This run uses the IHP SG13G2 PDK with a modified .lib file. The gates' delay, capacitance and power values were changed, so the results differ from those of the original IHP SG13G2. The other PDK files (.lef, .gds, wire RC) are unchanged.

--- src/rtl/stonet_hidden_neuron_p.sv ---
// Hidden neuron for the stochastic-spiking network: pipelined saturating
// adder tree feeding a membrane accumulator, one spike per block, feedback
// error/true accumulation and a delay line of trained membrane values.
module stonet_hidden_neuron_p #(
  parameter int              NIN      = 4,
  parameter int              WW       = 9,
  parameter int              AW       = 10,
  parameter int              NOUT     = 10,
  parameter int              FW       = 7,
  parameter logic [NOUT*FW-1:0] FB_INIT = '0,
  parameter int              FP_DEPTH = 4,
  parameter int              TH       = 160,
  parameter int              SLOPE    = 205,
  parameter logic [15:0]     SEED     = 16'hACE1
) (
  input  logic                clk,
  input  logic                resetn,
  input  logic [NIN*WW-1:0]   weights,
  input  logic                w_valid,
  input  logic                new_block,
  input  logic                gen_spike,
  input  logic                train,
  input  logic [3:0]          outaddr,
  input  logic                errspikes,
  input  logic                truespikes,
  input  logic                fb_we,
  input  logic [3:0]          fb_waddr,
  input  logic [FW-1:0]       fb_wdata,
  output logic                spike,
  output logic [AW-1:0]       fp,
  output logic [AW-1:0]       err,
  output logic [AW-1:0]       true,
  output logic                fp_valid
);

  // Tree is stored heap-style: node 0 is the root, leaves are NIN-1..2*NIN-2.
  localparam int NN = 2*NIN - 1;
  localparam int CW = $clog2(FP_DEPTH + 1);
  localparam int PW = AW + 32;
  localparam logic [AW-1:0]        SMAX    = {1'b0, {(AW-1){1'b1}}};
  localparam logic [AW-1:0]        SMIN    = {1'b1, {(AW-1){1'b0}}};
  localparam logic signed [PW-1:0] SLOPE_S = PW'(SLOPE);
  localparam logic signed [PW-1:0] TH_S    = PW'(TH);
  localparam logic signed [PW-1:0] PHALF   = PW'(2**(AW-1));
  localparam logic signed [PW-1:0] PMAX    = PW'(2**AW - 1);
  localparam logic [CW-1:0]        CFULL   = CW'(FP_DEPTH);

  // Signed add clamped to the AW-bit range; overflow seen in the top two bits.
  function automatic logic [AW-1:0] sat_add(input logic [AW-1:0] a, input logic [AW-1:0] b);
    logic [AW:0] s;
    s = {a[AW-1], a} + {b[AW-1], b};
    if (s[AW] != s[AW-1]) return s[AW] ? SMIN : SMAX;
    return s[AW-1:0];
  endfunction

  logic [NIN-1:0][AW-1:0]      wext;
  logic [NN-1:0][AW-1:0]       node;
  logic [AW-1:0]               internal;
  logic [NOUT-1:0][FW-1:0]     fb;
  logic [AW-1:0]               fb_rd;
  logic [AW-1:0]               errsig, truesig;
  logic [15:0]                 lfsr;
  logic [AW-1:0]               rnd;
  logic signed [PW-1:0]        prod, pv;
  logic [AW-1:0]               p;
  logic                        spike_buf;
  logic [FP_DEPTH-1:0][AW-1:0] dline;
  logic [CW-1:0]               cnt;

  // Per-lane sign extension of the incoming weights to accumulator width.
  genvar g;
  for (g = 0; g < NIN; g++) begin : g_lane
    assign wext[g] = {{(AW-WW){weights[g*WW+WW-1]}}, weights[g*WW +: WW]};
  end

  // Input registers and tree levels; new_block flushes anything in flight.
  always_ff @(posedge clk or negedge resetn) begin
    if (!resetn) begin
      node <= '0;
    end else if (new_block) begin
      node <= '0;
    end else begin
      for (int i = 0; i < NIN; i++) node[NIN-1+i] <= w_valid ? wext[i] : '0;
      for (int i = 0; i < NIN-1; i++) node[i] <= sat_add(node[2*i+1], node[2*i+2]);
    end
  end

  // Membrane accumulator.
  always_ff @(posedge clk or negedge resetn) begin
    if (!resetn)        internal <= '0;
    else if (new_block) internal <= '0;
    else                internal <= sat_add(internal, node[0]);
  end

  // Feedback read; out-of-range addresses contribute zero.
  always_comb begin
    fb_rd = '0;
    if (int'(outaddr) < NOUT) fb_rd = {{(AW-FW){fb[outaddr][FW-1]}}, fb[outaddr]};
  end

  // Feedback weight RAM; reads in the same cycle see the old value.
  always_ff @(posedge clk or negedge resetn) begin
    if (!resetn) fb <= FB_INIT;
    else if (fb_we && int'(fb_waddr) < NOUT) fb[fb_waddr] <= fb_wdata;
  end

  // Error / true feedback accumulators for the current block.
  always_ff @(posedge clk or negedge resetn) begin
    if (!resetn) begin
      errsig  <= '0;
      truesig <= '0;
    end else if (new_block) begin
      errsig  <= '0;
      truesig <= '0;
    end else begin
      if (errspikes)  errsig  <= sat_add(errsig, fb_rd);
      if (truespikes) truesig <= sat_add(truesig, fb_rd);
    end
  end

  // Sigmoid-approximate firing probability, evaluated at full product width.
  always_comb begin
    prod = $signed(internal) * SLOPE_S;
    pv   = (prod >>> 6) + PHALF;
    if ($signed(internal) > TH_S)       p = '1;
    else if ($signed(internal) < -TH_S) p = '0;
    else if (pv < 0)                    p = '0;
    else if (pv > PMAX)                 p = '1;
    else                                p = pv[AW-1:0];
  end

  assign rnd = lfsr[AW-1:0];

  // Fibonacci LFSR (taps 16,14,13,11) stepped once per spike evaluation.
  always_ff @(posedge clk or negedge resetn) begin
    if (!resetn) lfsr <= SEED;
    else if (gen_spike && !new_block) lfsr <= {lfsr[0] ^ lfsr[2] ^ lfsr[3] ^ lfsr[5], lfsr[15:1]};
  end

  // Spike candidate: stochastic when training, sign test otherwise.
  always_ff @(posedge clk or negedge resetn) begin
    if (!resetn)        spike_buf <= 1'b0;
    else if (new_block) spike_buf <= 1'b0;
    else if (gen_spike) spike_buf <= train ? (p > rnd) : ($signed(internal) > 0);
  end

  // Block-end publication; learning state only moves on trained blocks.
  always_ff @(posedge clk or negedge resetn) begin
    if (!resetn) begin
      spike <= 1'b0;
      err   <= '0;
      true  <= '0;
      dline <= '0;
      cnt   <= '0;
    end else if (new_block) begin
      spike <= spike_buf;
      if (train) begin
        dline[0] <= internal;
        for (int i = 1; i < FP_DEPTH; i++) dline[i] <= dline[i-1];
        err  <= errsig;
        true <= truesig;
        if (cnt != CFULL) cnt <= cnt + CW'(1);
      end
    end
  end

  assign fp       = dline[FP_DEPTH-1];
  assign fp_valid = (cnt == CFULL);

endmodule

--- config.mk ---
export PLATFORM = ihp-sg13g2
export DESIGN_NAME = stonet_hidden_neuron_p
export DESIGN_NICKNAME = d
export VERILOG_FILES = /design/src/rtl/stonet_hidden_neuron_p.sv
export SDC_FILE = /design/constraint.sdc
export NUM_CORES = 1
export LEC_CHECK = 0
export CAP_MARGIN = 5
export CORE_MARGIN = 25
export CORE_UTILIZATION = 44
export DETAILED_ROUTE_END_ITERATION = 10
export DONT_BUFFER_PORTS = 1
export LIB_FILES = /design/modified/sg13g2_stdcell_typ_1p20V_25C.lib
export SKIP_LAST_GASP = 1
export SYNTH_ARGS = -nofsm -noshare
export SYNTH_HDL_FRONTEND = slang
export SYNTH_SLANG_ARGS = --single-unit
--- constraint.sdc ---
create_clock -name clk -period 6.84 [get_ports clk]
set_input_delay 0.684 -clock clk [delete_from_list [all_inputs] [get_ports clk]]
set_output_delay 0.684 -clock clk [all_outputs]
set_load 0.02 [all_outputs]
--- ihp-sg13g2_excerpts/config.mk ---
# From ihp-sg13g2/config.mk (excerpt)
# A value set with ?= is a default, which the design's own settings replace.
export DONT_USE_CELLS += \
sg13g2_lgcp_1 \
sg13g2_sighold \
sg13g2_slgcp_1 \
sg13g2_dfrbp_2
export IO_PLACER_V ?= Metal2
export IO_PLACER_H ?= Metal3
export CORE_MARGIN ?= 17.5
export PLACE_DENSITY ?= 0.65
export MIN_ROUTING_LAYER    ?= Metal2
export MAX_ROUTING_LAYER    ?= Metal5
--- ihp-sg13g2_excerpts/tech.lef ---
# From ihp-sg13g2/lef/sg13g2_tech.lef (excerpt)
LAYER Metal1
  TYPE ROUTING ;
  DIRECTION HORIZONTAL ;
  PITCH 0.42 ;
  WIDTH 0.16 ;
END Metal1
LAYER Metal2
  TYPE ROUTING ;
  DIRECTION VERTICAL ;
  PITCH 0.48 ;
  WIDTH 0.20 ;
END Metal2
LAYER Metal3
  TYPE ROUTING ;
  DIRECTION HORIZONTAL ;
  PITCH 0.42 ;
  WIDTH 0.20 ;
END Metal3
LAYER Metal4
  TYPE ROUTING ;
  DIRECTION VERTICAL ;
  PITCH 0.48 ;
  WIDTH 0.20 ;
END Metal4
LAYER Metal5
  TYPE ROUTING ;
  DIRECTION HORIZONTAL ;
  PITCH 0.42 ;
  WIDTH 0.20 ;
END Metal5
# From ihp-sg13g2/lef/sg13g2_stdcell.lef (excerpt)
SITE CoreSite
  CLASS CORE ;
  SIZE 0.48 BY 3.78 ;
END CoreSite
--- ihp-sg13g2_excerpts/setRC.tcl ---
# From ihp-sg13g2/setRC.tcl (excerpt)
# kohm/um and pF/um, for estimates until the routed wires are extracted.
set_layer_rc -layer Metal2 -resistance 2.53519E-03 -capacitance 1.69121E-04
set_layer_rc -layer Metal3 -resistance 1.54329E-03 -capacitance 1.82832E-04
set_layer_rc -layer Metal4 -resistance 6.31424E-04 -capacitance 1.66454E-04
set_layer_rc -layer Metal5 -resistance 6.84051E-04 -capacitance 8.57431E-05
set_wire_rc -signal -resistance 2.07259E-03 -capacitance 1.73072E-04
set_wire_rc -clock -resistance 2.48603E-03 -capacitance 1.44812E-04
--- ihp-sg13g2_excerpts/modified/cells.lib ---
/* Modified .lib (not the original IHP SG13G2 values) */
/* Excerpt of the modified library that the flow read. It holds, for a selection of cell families,
   the type with the most instances after synthesis of run 1. Some cells of the worst setup path
   after layout of run 1 are included. Some of that path's arcs have their delay table, with only
   the index points near the path's slews and loads. Where several tables fit an arc's edges, the
   slowest sets its delay; tables that set no delay on this path are left out. The other tables are
   samples, cut to their first index points. Everything else is left out. */
/* /design/modified/sg13g2_stdcell_typ_1p20V_25C.lib (modified) */
library (sg13g2_stdcell_typ_1p20V_25C) {
  delay_model : table_lookup;
  capacitive_load_unit (1,pf);
  leakage_power_unit : "1pW";
  time_unit : "1ns";
  voltage_unit : "1V";
  input_threshold_pct_fall : 50;
  input_threshold_pct_rise : 50;
  nom_voltage : 1.2;
  output_threshold_pct_fall : 50;
  output_threshold_pct_rise : 50;
  slew_lower_threshold_pct_fall : 20;
  slew_lower_threshold_pct_rise : 20;
  slew_upper_threshold_pct_fall : 80;
  slew_upper_threshold_pct_rise : 80;
  power_lut_template (POWER_7x7ds1) {
    variable_1 : input_transition_time;
    variable_2 : total_output_net_capacitance;
  }
  lu_table_template (TIMING_DELAY_7x7ds1) {
    variable_1 : input_net_transition;
    variable_2 : total_output_net_capacitance;
  }
  power_lut_template (passive_POWER_7x1ds1) {
    variable_1 : input_transition_time;
  }
  cell (sg13g2_a21o_1) {
    area : 12.7008;
    pin (X) {
      direction : "output";
      function : "((A1*A2)+B1)";
      timing () {
        related_pin : "A1";
        timing_sense : positive_unate;
        timing_type : combinational;
        when : "!B1";
        cell_rise (TIMING_DELAY_7x7ds1) {
          index_1 ("0.0966, 0.174");
          index_2 ("0.001, 0.0234");
          values ( \
            "0.166799, 0.268066", \
            "0.203156, 0.306029" \
          );
        }
      }
    }
    pin (A1) {
      direction : "input";
      capacitance : 0.00364156;
      rise_capacitance : 0.00363137;
      fall_capacitance : 0.00365175;
    }
    pin (A2) {
      direction : "input";
      capacitance : 0.00376184;
      rise_capacitance : 0.00382086;
      fall_capacitance : 0.0037028;
    }
    pin (B1) {
      direction : "input";
      capacitance : 0.00352638;
      rise_capacitance : 0.00361259;
      fall_capacitance : 0.0034402;
    }
  }
  cell (sg13g2_a21oi_1) {
    area : 9.072;
    cell_leakage_power : 163.702;
    pin (Y) {
      direction : "output";
      function : "!((A1*A2)+B1)";
    }
    pin (A1) {
      direction : "input";
      capacitance : 0.00403865;
      rise_capacitance : 0.00400113;
      fall_capacitance : 0.00407617;
    }
    pin (A2) {
      direction : "input";
      capacitance : 0.00408632;
      rise_capacitance : 0.0041484;
      fall_capacitance : 0.00402423;
    }
    pin (B1) {
      direction : "input";
      capacitance : 0.00385691;
      rise_capacitance : 0.00395139;
      fall_capacitance : 0.00376244;
    }
  }
  cell (sg13g2_and2_1) {
    area : 9.072;
    cell_leakage_power : 115.592;
    pin (X) {
      direction : "output";
      function : "(A*B)";
    }
    pin (A) {
      direction : "input";
      capacitance : 0.00292394;
      rise_capacitance : 0.00292603;
      fall_capacitance : 0.00292185;
    }
    pin (B) {
      direction : "input";
      capacitance : 0.00291654;
      rise_capacitance : 0.00297792;
      fall_capacitance : 0.00285515;
    }
  }
  cell (sg13g2_and3_2) {
    area : 12.7008;
    pin (X) {
      direction : "output";
      function : "(A*B*C)";
      timing () {
        related_pin : "B";
        timing_sense : positive_unate;
        timing_type : combinational;
        cell_fall (TIMING_DELAY_7x7ds1) {
          index_1 ("0.3294, 0.6408");
          index_2 ("0.001, 0.0468, 0.078");
          values ( \
            "0.288329, 0.399856, 0.454919", \
            "0.379564, 0.505444, 0.56187" \
          );
        }
      }
    }
    pin (A) {
      direction : "input";
      capacitance : 0.00293763;
      rise_capacitance : 0.00293334;
      fall_capacitance : 0.00294192;
    }
    pin (B) {
      direction : "input";
      capacitance : 0.00290255;
      rise_capacitance : 0.00295645;
      fall_capacitance : 0.00284865;
    }
    pin (C) {
      direction : "input";
      capacitance : 0.00290702;
      rise_capacitance : 0.00297385;
      fall_capacitance : 0.00284018;
    }
  }
  cell (sg13g2_buf_1) {
    area : 7.2576;
    cell_leakage_power : 152.237;
    pin (X) {
      direction : "output";
      function : "A";
      timing () {
        related_pin : "A";
        timing_sense : positive_unate;
        timing_type : combinational;
        cell_rise (TIMING_DELAY_7x7ds1) {
          index_1 ("0.0966, 0.174, 0.3294");
          index_2 ("0.001, 0.0234, 0.039");
          values ( \
            "0.0954204, 0.171612, 0.221806", \
            "0.119356, 0.196396, 0.246494", \
            "0.152844, 0.23311, 0.283114" \
          );
        }
      }
    }
    pin (A) {
      direction : "input";
      capacitance : 0.00294241;
      rise_capacitance : 0.00298055;
      fall_capacitance : 0.00290427;
    }
  }
  cell (sg13g2_dfrbpq_1) {
    area : 48.9888;
    cell_leakage_power : 673.881;
    pin (Q) {
      direction : "output";
      function : "IQ";
      timing () {
        related_pin : "CLK";
        timing_sense : non_unate;
        timing_type : rising_edge;
        cell_rise (TIMING_DELAY_7x7ds1) {
          index_1 ("0.0186, 0.0966");
          index_2 ("0.0234, 0.039, 0.0648, 0.108");
          values ( \
            "0.425388, 0.508554, 0.646545, 0.876065", \
            "0.498628, 0.582017, 0.71932, 0.948993" \
          );
        }
      }
    }
    pin (CLK) {
      direction : "input";
      capacitance : 0.00329592;
      rise_capacitance : 0.00353353;
      fall_capacitance : 0.00301871;
      internal_power () {
        rise_power (passive_POWER_7x1ds1) {
          index_1 ("0.0186, 0.0966, 0.174");
          values ( \
            "0.0109363, 0.0105539, 0.01058" \
          );
        }
      }
    }
    pin (D) {
      direction : "input";
      capacitance : 0.00168935;
      rise_capacitance : 0.00167734;
      fall_capacitance : 0.00170137;
    }
    pin (RESET_B) {
      direction : "input";
      capacitance : 0.00605313;
      rise_capacitance : 0.00606494;
      fall_capacitance : 0.00604327;
    }
    ff (IQ,IQN) {
      clear : "RESET_B'";
      clocked_on : "CLK";
      next_state : "D";
    }
  }
  cell (sg13g2_inv_1) {
    area : 5.4432;
    cell_leakage_power : 56.0728;
    pin (Y) {
      direction : "output";
      function : "!(A)";
      timing () {
        related_pin : "A";
        timing_sense : negative_unate;
        timing_type : combinational;
        cell_rise (TIMING_DELAY_7x7ds1) {
          index_1 ("0.0186, 0.0966, 0.174");
          index_2 ("0.001, 0.0234, 0.039");
          values ( \
            "0.031464, 0.129892, 0.19605", \
            "0.0609451, 0.19489, 0.263683", \
            "0.0756727, 0.246376, 0.323193" \
          );
        }
      }
    }
    pin (A) {
      direction : "input";
      capacitance : 0.00278143;
      rise_capacitance : 0.00283162;
      fall_capacitance : 0.00273124;
    }
  }
  cell (sg13g2_mux2_1) {
    area : 18.144;
    cell_leakage_power : 352.265;
    pin (X) {
      direction : "output";
      function : "(!S*A0)+(S*A1)";
      timing () {
        related_pin : "A0";
        timing_sense : positive_unate;
        timing_type : combinational;
        cell_rise (TIMING_DELAY_7x7ds1) {
          index_1 ("0.0186, 0.0966");
          index_2 ("0.001, 0.0234");
          values ( \
            "0.0800954, 0.151691", \
            "0.1161, 0.188033" \
          );
        }
      }
      internal_power () {
        related_pin : "S";
        rise_power (POWER_7x7ds1) {
          index_1 ("0.0186, 0.0966, 0.174");
          index_2 ("0.001, 0.0234, 0.039");
          values ( \
            "0.00807833, 0.00841706, 0.00844153", \
            "0.00799703, 0.00831859, 0.00837057", \
            "0.00796926, 0.00822781, 0.00828263" \
          );
        }
      }
    }
    pin (A0) {
      direction : "input";
      capacitance : 0.00367033;
      rise_capacitance : 0.00372637;
      fall_capacitance : 0.00361427;
    }
    pin (A1) {
      direction : "input";
      capacitance : 0.00380769;
      rise_capacitance : 0.00386351;
      fall_capacitance : 0.00375186;
    }
    pin (S) {
      direction : "input";
      capacitance : 0.00666641;
      rise_capacitance : 0.0067275;
      fall_capacitance : 0.00660532;
    }
  }
  cell (sg13g2_nand2_1) {
    area : 7.2576;
    cell_leakage_power : 134.868;
    pin (Y) {
      direction : "output";
      function : "!(A*B)";
    }
    pin (A) {
      direction : "input";
      capacitance : 0.00354969;
      rise_capacitance : 0.003601;
      fall_capacitance : 0.00349839;
    }
    pin (B) {
      direction : "input";
      capacitance : 0.00366309;
      rise_capacitance : 0.00380812;
      fall_capacitance : 0.00351805;
    }
  }
  cell (sg13g2_nand4_1) {
    area : 10.8864;
    pin (Y) {
      direction : "output";
      function : "!(A*B*C*D)";
      timing () {
        related_pin : "C";
        timing_sense : negative_unate;
        timing_type : combinational;
        cell_rise (TIMING_DELAY_7x7ds1) {
          index_1 ("0.174, 0.3294");
          index_2 ("0.001, 0.0234");
          values ( \
            "0.150715, 0.322812", \
            "0.194755, 0.426151" \
          );
        }
      }
    }
    pin (A) {
      direction : "input";
      capacitance : 0.00353137;
      rise_capacitance : 0.00357004;
      fall_capacitance : 0.00349268;
    }
    pin (B) {
      direction : "input";
      capacitance : 0.00370272;
      rise_capacitance : 0.00382159;
      fall_capacitance : 0.00358384;
    }
    pin (C) {
      direction : "input";
      capacitance : 0.00372576;
      rise_capacitance : 0.00386026;
      fall_capacitance : 0.00359126;
    }
    pin (D) {
      direction : "input";
      capacitance : 0.00368919;
      rise_capacitance : 0.00383916;
      fall_capacitance : 0.00353923;
    }
  }
  cell (sg13g2_nor2_1) {
    area : 7.2576;
    cell_leakage_power : 141.799;
    pin (Y) {
      direction : "output";
      function : "!(A+B)";
    }
    pin (A) {
      direction : "input";
      capacitance : 0.00377044;
      rise_capacitance : 0.0037351;
      fall_capacitance : 0.00380578;
    }
    pin (B) {
      direction : "input";
      capacitance : 0.00361963;
      rise_capacitance : 0.00371103;
      fall_capacitance : 0.00352822;
    }
  }
  cell (sg13g2_nor4_1) {
    area : 10.8864;
    pin (Y) {
      direction : "output";
      function : "!(A+B+C+D)";
      timing () {
        related_pin : "D";
        timing_sense : negative_unate;
        timing_type : combinational;
        cell_fall (TIMING_DELAY_7x7ds1) {
          index_1 ("0.3294, 0.6408");
          index_2 ("0.001, 0.0234");
          values ( \
            "0.120882, 0.313241", \
            "0.151281, 0.426681" \
          );
        }
      }
    }
    pin (A) {
      direction : "input";
      capacitance : 0.00370357;
      rise_capacitance : 0.00366098;
      fall_capacitance : 0.00374615;
    }
    pin (B) {
      direction : "input";
      capacitance : 0.00372372;
      rise_capacitance : 0.0037124;
      fall_capacitance : 0.00373503;
    }
    pin (C) {
      direction : "input";
      capacitance : 0.00368569;
      rise_capacitance : 0.00370285;
      fall_capacitance : 0.00366852;
    }
    pin (D) {
      direction : "input";
      capacitance : 0.00351241;
      rise_capacitance : 0.00362633;
      fall_capacitance : 0.00339851;
    }
  }
  cell (sg13g2_o21ai_1) {
    area : 9.072;
    cell_leakage_power : 144.37;
    pin (Y) {
      direction : "output";
      function : "!((A1+A2)*B1)";
      timing () {
        related_pin : "B1";
        timing_sense : negative_unate;
        timing_type : combinational;
        when : "(!A1 * A2)";
        cell_fall (TIMING_DELAY_7x7ds1) {
          index_1 ("0.174, 0.3294, 0.6408");
          index_2 ("0.001, 0.0234");
          values ( \
            "0.0685922, 0.218524", \
            "0.0841264, 0.275777", \
            "0.104162, 0.358354" \
          );
        }
      }
      internal_power () {
        related_pin : "B1";
        rise_power (POWER_7x7ds1) {
          index_1 ("0.0186, 0.0966, 0.174");
          index_2 ("0.001, 0.0234, 0.039");
          values ( \
            "0.00127734, 0.0016647, 0.00165895", \
            "0.00116167, 0.00148667, 0.00151607", \
            "0.0012735, 0.00137757, 0.00148041" \
          );
        }
      }
    }
    pin (A1) {
      direction : "input";
      capacitance : 0.00323669;
      rise_capacitance : 0.00332561;
      fall_capacitance : 0.00314776;
    }
    pin (A2) {
      direction : "input";
      capacitance : 0.00320698;
      rise_capacitance : 0.00338644;
      fall_capacitance : 0.00302751;
    }
    pin (B1) {
      direction : "input";
      capacitance : 0.00308124;
      rise_capacitance : 0.00316764;
      fall_capacitance : 0.00299485;
    }
  }
  cell (sg13g2_or2_1) {
    area : 9.072;
    cell_leakage_power : 109.15;
    pin (X) {
      direction : "output";
      function : "(A+B)";
      timing () {
        related_pin : "A";
        timing_sense : positive_unate;
        timing_type : combinational;
        cell_rise (TIMING_DELAY_7x7ds1) {
          index_1 ("0.0186, 0.0966");
          index_2 ("0.001, 0.0234, 0.039");
          values ( \
            "0.0580577, 0.126011, 0.170747", \
            "0.0963363, 0.164829, 0.209619" \
          );
        }
      }
    }
    pin (A) {
      direction : "input";
      capacitance : 0.00323406;
      rise_capacitance : 0.00322168;
      fall_capacitance : 0.00324643;
    }
    pin (B) {
      direction : "input";
      capacitance : 0.00300923;
      rise_capacitance : 0.00307714;
      fall_capacitance : 0.0029413;
    }
  }
  cell (sg13g2_xnor2_1) {
    area : 14.5152;
    cell_leakage_power : 223.982;
    pin (Y) {
      direction : "output";
      function : "!(A^B)";
      timing () {
        related_pin : "A";
        timing_sense : positive_unate;
        timing_type : combinational;
        when : "B";
        cell_rise (TIMING_DELAY_7x7ds1) {
          index_1 ("0.3294, 0.6408");
          index_2 ("0.001, 0.0234, 0.039");
          values ( \
            "0.260084, 0.380805, 0.453721", \
            "0.330774, 0.46329, 0.535873" \
          );
        }
      }
    }
    pin (A) {
      direction : "input";
      capacitance : 0.00787051;
      rise_capacitance : 0.00791697;
      fall_capacitance : 0.00782404;
    }
    pin (B) {
      direction : "input";
      capacitance : 0.00712363;
      rise_capacitance : 0.00715345;
      fall_capacitance : 0.00709381;
    }
  }
}
# results with the modified .lib
== Use of the excerpt's cells after synthesis of run 1 ==
{| class="wikitable"
|+ Instances and area
! cell type !! count !! total area (µm²)
|-
| dfrbpq_1 || 247 || 12100.2
|-
| o21ai_1 || 157 || 1424.3
|-
| mux2_1 || 139 || 2522.0
|-
| nand2_1 || 122 || 885.4
|-
| nor2_1 || 106 || 769.3
|-
| buf_1 || 99 || 718.5
|-
| xnor2_1 || 91 || 1320.9
|-
| a21oi_1 || 77 || 698.5
|-
| and2_1 || 60 || 544.3
|-
| inv_1 || 54 || 293.9
|-
| a21o_1 || 32 || 406.4
|-
| nand4_1 || 12 || 130.6
|-
| or2_1 || 11 || 99.8
|-
| nor4_1 || 8 || 87.1
|-
| and3_2 || 1 || 12.7
|-
| types not in the excerpt (20) || 253 || 3179.7
|-
| total || 1469 || 25193.9
|}

== Cell delays on the worst setup path of the routed design of run 1 ==
Loads are pin plus wire capacitance. Wire resistance can move a delay away from a plain table lookup.

* Path type: register -> register
* Clock arrival at the launching flip-flop: 0.3834 ns

{| class="wikitable"
|+ Arc by arc
! cell type !! timing arc !! edges !! input wire delay (ns) !! input slew (ns) !! load (pF) !! arc delay (ns)
|-
| dfrbpq_1 || CLK->Q || rise->rise || 0.0000 || 0.0328 || 0.0400 || 0.5271
|-
| buf_1 || A->X || rise->rise || 0.0004 || 0.3209 || 0.0336 || 0.2637
|-
| buf_1 || A->X || rise->rise || 0.0004 || 0.1655 || 0.0232 || 0.1930
|-
| buf_1 || A->X || rise->rise || 0.0003 || 0.1172 || 0.0384 || 0.2260
|-
| xor2_1 || B->X || rise->rise || 0.0005 || 0.1860 || 0.0239 || 0.4398
|-
| nor4_1 || D->Y || rise->fall || 0.0002 || 0.4031 || 0.0083 || 0.1974
|-
| a21oi_1 || B1->Y || fall->rise || 0.0000 || 0.1617 || 0.0205 || 0.3165
|-
| o21ai_1 || B1->Y || rise->fall || 0.0002 || 0.3067 || 0.0054 || 0.1186
|-
| a221oi_1 || A2->Y || fall->rise || 0.0000 || 0.0944 || 0.0167 || 0.4128
|-
| xnor2_1 || B->Y || rise->rise || 0.0001 || 0.3929 || 0.0246 || 0.5624
|-
| xnor2_1 || A->Y || rise->rise || 0.0004 || 0.4638 || 0.0054 || 0.3153
|-
| nand4_1 || D->Y || rise->fall || 0.0001 || 0.2768 || 0.0079 || 0.3711
|-
| and3_2 || B->X || fall->fall || 0.0000 || 0.3296 || 0.0207 || 0.3364
|-
| buf_1 || A->X || fall->fall || 0.0002 || 0.0840 || 0.0446 || 0.2111
|-
| o21ai_1 || A1->Y || fall->rise || 0.0004 || 0.1640 || 0.0095 || 0.1934
|-
| and3_1 || B->X || rise->rise || 0.0001 || 0.1598 || 0.0052 || 0.2478
|-
| nand4_1 || B->Y || rise->fall || 0.0000 || 0.0646 || 0.0053 || 0.2205
|-
| nand4_1 || C->Y || fall->rise || 0.0000 || 0.1908 || 0.0056 || 0.1917
|-
| a21o_1 || A1->X || rise->rise || 0.0000 || 0.1375 || 0.0027 || 0.1939
|}

* Arrival: 5.9253 ns
* Required time: 6.9964 ns
* Setup slack: 1.0710 ns

# results with the modified .lib
==> impl_metrics.env, run 1 <==
export IMPL_num_vias=9837
export IMPL_critPathRequiredTime_ns=7.00
export IMPL_numCtsBuffers=40
export IMPL_gp_congestion=0.515
export IMPL_dpl_cell_count=1424
export IMPL_finalMaxSlewViolations=0
export IMPL_start_util_pct=45.1
export IMPL_n_antenna_cell=0
export IMPL_port_buffer_count=0
export IMPL_critPathCaptureType="flop"
export IMPL_critical_path_class="reg -> reg"
export IMPL_firstDrtPassIters=5
export IMPL_synth_area_mm2=0.0252
export IMPL_wl_per_cell_um=28.0
export IMPL_yosys_warnings=1
export IMPL_rsz0062_at_grt="false"
export IMPL_finalInstanceArea_mm2=0.0265
export IMPL_post_cts_resized=0
export IMPL_fin_crit_ns=5.77
export IMPL_fmax_mhz=173
export IMPL_post_cts_setup_buffers=0
export IMPL_critPathArrivalTime_ns=5.93
export IMPL_area_growth_pct=5.20
export IMPL_dpl_cell_area_mm2=0.0248
export IMPL_multi_input_area_mm2=0.0120
export IMPL_nets=1526
export IMPL_root_buffer="buf_8"
export IMPL_synthCells=1469
export IMPL_synth_distinct_cells=35
export IMPL_cts_clk_slew_worst_paths_ns=0.03
export IMPL_cts_sinks=247
export IMPL_htree_levels=3
export IMPL_drt_first_iter_violations=554
export IMPL_die_y_um=289
export IMPL_grt_pass1_vias=10004
export IMPL_hold_buffers=0
export IMPL_ant_nets=0
export IMPL_tightest_slew_ns=1.40
export IMPL_vias_per_cell=6.71
export IMPL_dieArea_mm2=0.0837
export IMPL_yosys_area_top_type="dfrbpq_1"
export IMPL_grtUsageTotal_pct=6.25
export IMPL_overflow=0
export IMPL_grt_pass1_wl_um=64600
export IMPL_cts_buffer_depth=3
export IMPL_dp_hpwl_um=29400
export IMPL_fp_dieW_um=289
export IMPL_hold_violations=0
export IMPL_syn_avg_cell_area_um2=17.2
export IMPL_synth_area_leaders="dfrbpq_1 (48%), mux2_1 (10%), o21ai_1 (5.7%)"
export IMPL_drive_gt1_share_pct=3.27
export IMPL_fin_cells=1466
export IMPL_status="complete, no violations"
export IMPL_antenna_found_initial=0
export IMPL_synth_nets=1529
export IMPL_grt_max_degree=248
export IMPL_drv_fanout=0
export IMPL_clock_latency_ns=0.38
export IMPL_drc_errors=0
export IMPL_startpoint_type="flop"
export IMPL_fill_cells=3168
export IMPL_setup_tns_ns=0
export IMPL_p_leak_nw=2810
export IMPL_fin_hold_ws_ns=0.420
export IMPL_pin_count=92
export IMPL_cts_tree="built"
export IMPL_cap_viol_max_count=0
export IMPL_core_area_mm2=0.0559
export IMPL_ys_ff_latch=247
export IMPL_cp_max_fo=8
export IMPL_num_rows=62
export IMPL_min_path_type="in -> reg"
export IMPL_seq_area_frac_synth_pct=48.0
export IMPL_ir_worst_vdd_mv=2.13
export IMPL_timing_slew_headroom_pct=44.2
export IMPL_regArea_mm2=0.0121
export IMPL_timing_final_crit_share_pct=84.3
export IMPL_powerDensity_mw_per_mm2=179
export IMPL_n_tap_cell=0
export IMPL_routed_wl_um=41100
export IMPL_clock_skew_ns=0.0131
export IMPL_setup_violations_final=0
export IMPL_synth_top_cell_area_share_pct=48.0
==> flip-flops by register name, indices dropped and copies added (netlist names) <==
signal     flops
internal      10
dline         30
errsig        10
node          66
spike_buf      1
fp            10
lfsr          16
truesig       10
cnt            3
true          10
err           10
spike          1
fb            70
==> worst paths after layout <==
kind | start | cells past startpoint | endpoint | slack (ns)
setup / recovery | internal[4]$_DFF_PN0_ | 18 | spike_buf$_DFFE_PN0P_ | 1.07
hold / removal | new_block | 1 | internal[9]$_DFF_PN0_ | 0.42
setup reg to reg | internal[4]$_DFF_PN0_ | 18 | spike_buf$_DFFE_PN0P_ | 1.07
hold reg to reg | lfsr[12]$_DFFE_PN0P_ | 1 | lfsr[11]$_DFFE_PN1P_ | 0.51
max in group asynchronous | resetn | 0 | fp[7]$_DFFE_PN0P_ | 5.80
min in group asynchronous | resetn | 0 | node[51]$_DFF_PN0_ | 0.56
==> logic make-up after synthesis <==
logic type	share of synthesized area, %
DFF	48.0
muxes	12.1
xor gates and xnor gates	6.97
and+or+nand+nor	16.3
AOI/OAI and AO/OA	12.1
buffers and inverters	4.42
==> layout by cell type, fill, tap and decap left out, types with 32 or more instances in the layout <==
| master | n |
|---|---|
| nand2_1 | 122 |
| xnor2_1 | 91 |
| nor3_1 | 50 |
| a21oi_1 | 77 |
| mux2_1 | 139 |
| inv_1 | 54 |
| a21o_1 | 32 |
| nor2_1 | 106 |
| buf_16 | 32 |
| dfrbpq_1 | 247 |
| o21ai_1 | 157 |
| buf_1 | 63 |
| and2_1 | 60 |
==> where the power goes <==
group          switching, mW  internal (mW)
registers              0.150           2.26
logic                  0.526          0.410
clock network          0.483          0.916
total                   1.16           3.59
==> synthesized netlist by cell type, drive strengths merged <==
library cell,count
nor3,52
buf,108
inv,54
nor4,9
nand4,12
a21oi,78
or3,5
mux2,139
dfrbpq,247
mux4,14
a22oi,24
o21ai,157
and3,10
or4,3
nor2,107
and2,60
xnor2,91
and4,4
a221oi,17
xor2,30
a21o,32
nand2,122
nand3,23
nand2b,27
nand3b,10
or2,11
nor2b,23
==> worst max-delay path: stages, from the launching register on <==
cell	delay [ns]
dfrbpq_1	0.53
buf_1	0.26
buf_1	0.19
buf_1	0.23
xor2_1	0.44
nor4_1	0.20
a21oi_1	0.32
o21ai_1	0.12
a221oi_1	0.41
xnor2_1	0.56
xnor2_1	0.32
nand4_1	0.37
and3_2	0.34
buf_1	0.21
o21ai_1	0.19
and3_1	0.25
nand4_1	0.22
nand4_1	0.19
a21o_1	0.19
==> through the flow <==
step | power (mW) | util [%] | setup slack (ns)
after floorplan | 3.20 | - | 2.29
after global placement | 3.35 | 44.4 | 1.32
after detailed placement | 3.37 | 44.4 | 1.20
after CTS | 4.77 | 47.4 | 1.19
after global routing | 4.95 | 47.4 | 0.622
final | 4.75 | 47.4 | 1.07
==> per-layer routing <==
metal / up-vias / share of wire [%] / global-route usage, % / wire (um)
Metal1: 5252 / - / - / -
Metal2: 4450 / 52 / 14.5 / 21200
Metal3: 135 / 47 / 10.8 / 19100
Metal4: 0 / 1.9 / 0.0604 / 764
Metal5: - / 0 / 0 / 0
==> layout make-up <==
class,instances,area share [%]
Multi-Input combinational cell,1060,45.2
Inverter,54,1.11
Timing Repair Buffer,63,1.73
Sequential cell,247,45.7
Clock buffer,42,6.31
Power figures use the tool's default switching activity.
==> inputs of run 2 (changes only) <==
==> constraint.sdc (replaced) <==
create_clock -name clk -period 5.55 [get_ports clk]
set_input_delay 0.555 -clock clk [delete_from_list [all_inputs] [get_ports clk]]
set_output_delay 0.555 -clock clk [all_outputs]
set_load 0.02 [all_outputs]
# results with the modified .lib
==> run 2 against run 1 <==
Against the previous run: core utilization is 0.45 points higher; critical path depth is 1 lower; wire length is 2.8% higher; combinational power is 30% higher; critical endpoint unchanged; first-iteration DRC count is 1.4% lower; via count is 2.5% higher; sequential power is 23% higher; sequential cell count stayed put; die area stayed put; hold slack worse by 0.14 ns; total power is 25% higher.
==> impl_metrics.env, run 2 (synthesized netlist as in run 1, its figures left out) <==
export IMPL_status="complete, no violations"
export IMPL_crit_buf_inv=2
export IMPL_fin_crit_ns=5.18
export IMPL_grt_pass1_vias=10234
export IMPL_cp_slowest_cell="dfrbpq_1"
export IMPL_cts_clk_slew_worst_paths_ns=0.03
export IMPL_clock_latency_ns=0.39
export IMPL_dr_wl_metal3_um=19000
export IMPL_timing_final_crit_share_pct=93.4
export IMPL_dp_hpwl_um=30200
export IMPL_p_leak_nw=2800
export IMPL_wl_metal2_um=22000
export IMPL_vias_per_cell=6.75
export IMPL_drv_fanout=0
export IMPL_setup_tns_ns=0
export IMPL_min_path_type="in -> reg"
export IMPL_pin_count=92
export IMPL_nets=1554
export IMPL_cts_tree="built"
export IMPL_drt_first_iter_violations=546
export IMPL_worstPathCellList="buf_1 -> nand2b_1 -> a22oi_1 -> nand3_1 -> and2_1 -> a21o_1 -> a22oi_1 -> nand2b_1 -> a221oi_1 -> nor3_2 -> a21oi_1 -> xnor2_1 -> buf_2 -> mux2_1 -> nor4_2 -> a221oi_1 -> a21o_1"
export IMPL_metal4WireLength_um=1230
export IMPL_cts_buffer_depth=3
export IMPL_htree_levels=3
export IMPL_critical_path_class="reg -> reg"
export IMPL_antenna_found_initial=0
export IMPL_rsz0062_at_grt="false"
export IMPL_routed_wl_um=42200
export IMPL_powerDensity_mw_per_mm2=222
export IMPL_cp_max_fo=8
export IMPL_n_antenna_cell=0
export IMPL_ant_nets=0
export IMPL_fin_cells=1494
export IMPL_startpoint_type="flop"
export IMPL_core_area_mm2=0.0559
export IMPL_gp_congestion=0.504
export IMPL_critPathCaptureType="flop"
export IMPL_grtUsageTotal_pct=6.46
export IMPL_numCtsBuffers=40
export IMPL_finalInstanceArea_mm2=0.0268
export IMPL_num_rows=62
export IMPL_layout_common_cells="dfrbpq_1 (247), o21ai_1 (157), mux2_1 (139)"
export IMPL_dieArea_mm2=0.0837
export IMPL_drive_gt1_share_pct=4.35
export IMPL_num_vias=10081
export IMPL_area_growth_pct=6.19
export IMPL_reg_top3="fb (70), node (66), dline (30)"
export IMPL_final_core_util_pct=47.9
export IMPL_firstDrtPassIters=5
export IMPL_timing_slew_headroom_pct=45.7
export IMPL_finalMaxSlewViolations=0
export IMPL_cp_top_family="compound AO/OA/AOI/OAI gates"
export IMPL_hold_violations=0
export IMPL_wl_per_cell_um=28.3
export IMPL_port_buffer_count=0
export IMPL_drc_errors=0
export IMPL_cap_viol_max_count=0
export IMPL_ir_worst_vdd_mv=3.19
export IMPL_tightest_slew_ns=1.36
export IMPL_final_common_cell="dfrbpq_1"
export IMPL_die_y_um=289
export IMPL_critPathArrivalTime_ns=5.33
export IMPL_setup_violations_final=0
export IMPL_fp_dieW_um=289
export IMPL_critPathMaxStageDelay_ns=0.55
export IMPL_n_tap_cell=0
export IMPL_grt_max_degree=248
export IMPL_clock_skew_ns=0.0169
export IMPL_overflow=0
export IMPL_dpl_cell_count=1435
export IMPL_fill_cells=3120
export IMPL_critPathRequiredTime_ns=5.70
export IMPL_largest_register_ffs=70
export IMPL_start_util_pct=45.1
export IMPL_top_register="fb"
export IMPL_root_buffer="buf_8"
export IMPL_dpl_cell_area_mm2=0.0249
export IMPL_fmax_mhz=193
export IMPL_cts_sinks=247
export IMPL_grt_pass1_wl_um=66700
run 2: layer usage:
layer   global-route usage, %  part of all wire, %  vias to the layer above
Metal1                      -                    -                     5309
Metal4                  0.216                  2.9                        2
Metal3                   10.7                   45                      202
Metal2                   15.3                   52                     4568
Metal5                      0               0.0047                        -
run 2: where the power goes:
group | internal [mW] | total [mW] | switching (mW)
sequential | 2.79 | 2.98 | 0.192
combinational | 0.543 | 1.22 | 0.672
clock | 1.13 | 1.73 | 0.601
run 2: through the flow:
| step | worst slack, ns | total power, mW | hold WS [ns] |
|---|---|---|---|
| 6_report | 0.369 | 5.93 | 0.284 |
| 5_1_grt | 0.000447 | 6.17 | 0.269 |
| 3_3_place_gp | 0.375 | 4.14 | 0.486 |
| 3_5_place_dp | 0.102 | 4.17 | 0.493 |
| 2_1_floorplan | 1.00 | 3.95 | 0.475 |
| 4_1_cts | 0.0877 | 5.90 | 0.277 |
run 2: worst paths after layout:
kind                                       start                    end  slack (ns)  depth (start not counted)
setup reg to reg           internal[4]$_DFF_PN0_  spike_buf$_DFFE_PN0P_        0.37                         17
setup / recovery           internal[4]$_DFF_PN0_  spike_buf$_DFFE_PN0P_        0.37                         17
min in group asynchronous                 resetn     node[63]$_DFF_PN0_        0.44                          0
hold / removal                         new_block  internal[9]$_DFF_PN0_        0.28                          1
hold reg to reg             lfsr[13]$_DFFE_PN1P_   lfsr[12]$_DFFE_PN0P_        0.49                          1
max in group asynchronous                 resetn      fp[2]$_DFFE_PN0P_        4.63                          0
run 2: area by class of cell:
| class | count | area (um^2) | area share (%) |
|---|---|---|---|
| Sequential cell | 247 | 12100 | 45.2 |
| Multi-Input combinational cell | 1060 | 12000 | 44.8 |
| Clock buffer | 42 | 1670 | 6.25 |
| Timing Repair Buffer | 91 | 693 | 2.59 |
| Inverter | 54 | 294 | 1.10 |
run 2: timing repair:
| item | 4_1_cts | 5_1_grt |
|---|---|---|
| hold buffers | 0 | 0 |
| setup buffers | 0 | 17 |
| endpoints found under the setup margin | 0 | 1 |
| gates resized for setup | 0 | 2 |
==> inputs of run 3 (changes only) <==
--- a/config.mk
+++ b/config.mk
@@ -5,9 +5,11 @@
 export SDC_FILE = /design/constraint.sdc
 export NUM_CORES = 1
 export LEC_CHECK = 0
+export ABC_AREA = 1
 export CAP_MARGIN = 5
 export CORE_MARGIN = 25
 export CORE_UTILIZATION = 44
+export CTS_CLUSTER_DIAMETER = 60
 export DETAILED_ROUTE_END_ITERATION = 10
 export DONT_BUFFER_PORTS = 1
 export LIB_FILES = /design/modified/sg13g2_stdcell_typ_1p20V_25C.lib
# results with the modified .lib
==> run 3 against run 2 <==
Against the previous run: synthesized cell count grew 19%; largest cell class unchanged; worst setup slack gained 0.095 ns; sequential power shrank 4%; area after synthesis shrank 0.20%; cell area grew 1.8%; total power shrank 4.0%.
==> impl_metrics.env, run 3 <==
export IMPL_status="complete, no violations"
export IMPL_ys_flop_type="dfrbpq_1"
export IMPL_min_path_type="in -> reg"
export IMPL_cts_tree="built"
export IMPL_timing_final_crit_share_pct=91.6
export IMPL_area_growth_pct=8.37
export IMPL_tightest_slew_ns=0.703
export IMPL_ir_worst_vdd_mv=2.90
export IMPL_reg_top3="fb (70), node (66), dline (30)"
export IMPL_ant_nets=0
export IMPL_critPathArrivalTime_ns=5.23
export IMPL_pre_cts_slack_ns=0.140
export IMPL_num_vias=10891
export IMPL_seq_area_frac_synth_pct=48.1
export IMPL_cts_buffer_depth=3
export IMPL_ff2ff_path_depth=30
export IMPL_r2r_end="spike_buf$_DFFE_PN0P_"
export IMPL_wl_per_cell_um=23.0
export IMPL_synthCells=1755
export IMPL_ys_ff_latch=247
export IMPL_clock_skew_ns=0.0151
export IMPL_r2r_start="internal[4]$_DFF_PN0_"
export IMPL_grt_pass1_wl_um=66700
export IMPL_clock_latency_ns=0.40
export IMPL_routed_wl_um=41800
export IMPL_dp_hpwl_um=30400
export IMPL_nets=1864
export IMPL_n_tap_cell=0
export IMPL_fp_dieW_um=289
export IMPL_final_common_cell="o21ai_1"
export IMPL_layout_common_cells="o21ai_1 (357), nand2_1 (259), dfrbpq_1 (240)"
export IMPL_drc_errors=0
export IMPL_root_buffer="buf_8"
export IMPL_yosys_area_top_type="dfrbpq_1"
export IMPL_dr_wl_metal3_um=20000
export IMPL_cap_viol_max_count=0
export IMPL_drv_fanout=0
export IMPL_gp_congestion=0.500
export IMPL_cts_clk_slew_worst_paths_ns=0.03
export IMPL_drt_first_iter_violations=643
export IMPL_timing_slew_headroom_pct=72.0
export IMPL_num_rows=62
export IMPL_hold_violations=0
export IMPL_fin_cells=1820
export IMPL_path_common_cell="o21ai_1"
export IMPL_htree_levels=3
export IMPL_top_register="fb"
export IMPL_critPathRequiredTime_ns=5.69
export IMPL_fmax_mhz=197
export IMPL_setup_tns_ns=0
export IMPL_finalMaxSlewViolations=0
export IMPL_cp_max_fo=8
export IMPL_drive_gt1_share_pct=8.68
export IMPL_vias_per_cell=5.98
export IMPL_synth_nets=1815
export IMPL_crit_start="internal[4]$_DFF_PN0_"
export IMPL_powerDensity_mw_per_mm2=209
export IMPL_synth_area_leaders="dfrbpq_1 (48%), o21ai_1 (13%), nand2_1 (7.5%)"
export IMPL_cp_slowest_cell="dfrbpq_2"
export IMPL_wl_metal2_um=21100
export IMPL_synth_distinct_cells=37
export IMPL_crit_end="spike_buf$_DFFE_PN0P_"
export IMPL_core_area_mm2=0.0559
export IMPL_dieArea_mm2=0.0835
export IMPL_cts_sinks=247
export IMPL_grtUsageTotal_pct=6.41
export IMPL_grt_pass1_vias=10847
export IMPL_finalWorstSetupSlack_ns=0.464
export IMPL_antenna_found_initial=0
export IMPL_die_y_um=289
export IMPL_numCtsBuffers=45
export IMPL_fill_cells=3239
export IMPL_overflow=0
export IMPL_yosys_warnings=1
export IMPL_setup_violations_final=0
export IMPL_critPathCaptureType="flop"
export IMPL_hold_depth=1
export IMPL_firstDrtPassIters=5
export IMPL_largest_register_ffs=70
export IMPL_critical_path_class="reg -> reg"
export IMPL_syn_avg_cell_area_um2=14.3
export IMPL_metal4WireLength_um=721
export IMPL_start_util_pct=45.0
export IMPL_hold_buffers=0
export IMPL_grt_max_degree=248
export IMPL_final_core_util_pct=48.7
export IMPL_synthTopCellsByCount="o21ai_1 (357), nand2_1 (261), dfrbpq_1 (247)"
export IMPL_p_leak_nw=2730
export IMPL_n_antenna_cell=0
export IMPL_dpl_cell_count=1749
export IMPL_regToRegSetupSlack_ns=0.46
export IMPL_fin_crit_ns=5.09
export IMPL_port_buffer_count=0
export IMPL_startpoint_type="flop"
export IMPL_synth_area_mm2=0.0251
export IMPL_critPathMaxStageDelay_ns=0.43
export IMPL_pin_count=92
export IMPL_yosysMostFrequentCell="o21ai_1"
export IMPL_synth_top_cell_area_share_pct=48.1
[run 3: changes by cell type after synthesis, sizes merged, moves of 21 or more]
cell	delta
nor2	+48
o21ai	+200
inv	+175
nand2	+155
buf	-23
xnor2	-54
mux2	-126
nor2b	+39
and2	-53
nor3	-29
a21oi	+59
a22oi	-21
[run 3: cell families (layout without fill, tap and decap cells)]
logic type      Yosys count  count (layout)  synth area share (%)
compound gates          511             511                  18.9
simple gates            602             602                  19.5
xor+xnor                 68              68                  3.93
flops                   247             247                  48.1
mux                      13              13                 0.938
buf+inv                 314             379                  8.62
[run 3: area by class of cell]
class / instances / area [um^2] / area share (%)
timing repair buffer: 87 / 640 / 2.35
multi-input combinational: 1194 / 10900 / 40.0
clock buffer: 53 / 2060 / 7.57
clock inverter: 10 / 127 / 0.466
inverter: 229 / 1400 / 5.14
sequential: 247 / 12100 / 44.5
[run 3: worst min path at each step]
stage	slack [ns]	start	to
global route	0.26	weights[25]	node[57]$_DFF_PN0_
detailed placement	0.50	lfsr[10]$_DFFE_PN1P_	lfsr[9]$_DFFE_PN0P_
CTS	0.26	weights[26]	node[58]$_DFF_PN0_
floorplan	0.48	lfsr[13]$_DFFE_PN1P_	lfsr[12]$_DFFE_PN0P_
finish	0.27	new_block	node[5]$_DFF_PN0_
global placement	0.49	lfsr[13]$_DFFE_PN1P_	lfsr[12]$_DFFE_PN0P_
[run 3: critical path, delay by kind of cell, from the launching register on]
family | cells | cell delay, ns
xor+xnor | 1 | 0.28
buf+inv | 8 | 0.93
simple gates | 9 | 1.48
compound gates | 12 | 1.71
flops | 1 | 0.43
[run 3: metrics by stage]
step                      hold WS, ns  power [mW]  cell area, um^2
final                           0.269        5.69            27200
after global placement          0.493        3.59            25000
after global routing            0.255        5.91            27200
after CTS                       0.258        5.71            27100
after detailed placement        0.501        3.61            25000
after floorplan                 0.477        3.47            25100
[run 3: report_power, final]
group / internal [mW] / switching [mW] / total, mW
combinational: 0.288 / 0.453 / 0.742
clock: 1.41 / 0.686 / 2.10
sequential: 2.72 / 0.133 / 2.85
[run 3: layer usage]
layer | track usage [%] | vias up | share of wire (%)
Metal1 | - | 5961 | -
Metal2 | 14.8 | 4789 | 50
Metal3 | 11.1 | 141 | 48
Metal4 | 0 | 0 | 1.7
Metal5 | 0 | - | 0
[run 3: timing repair]
| action | 4_1_cts | 5_1_grt |
|---|---|---|
| endpoints found under the hold margin | 0 | 0 |
| setup buffers | 0 | 8 |
| endpoints found under the setup margin | 0 | 1 |
| resized for setup | 0 | 17 |
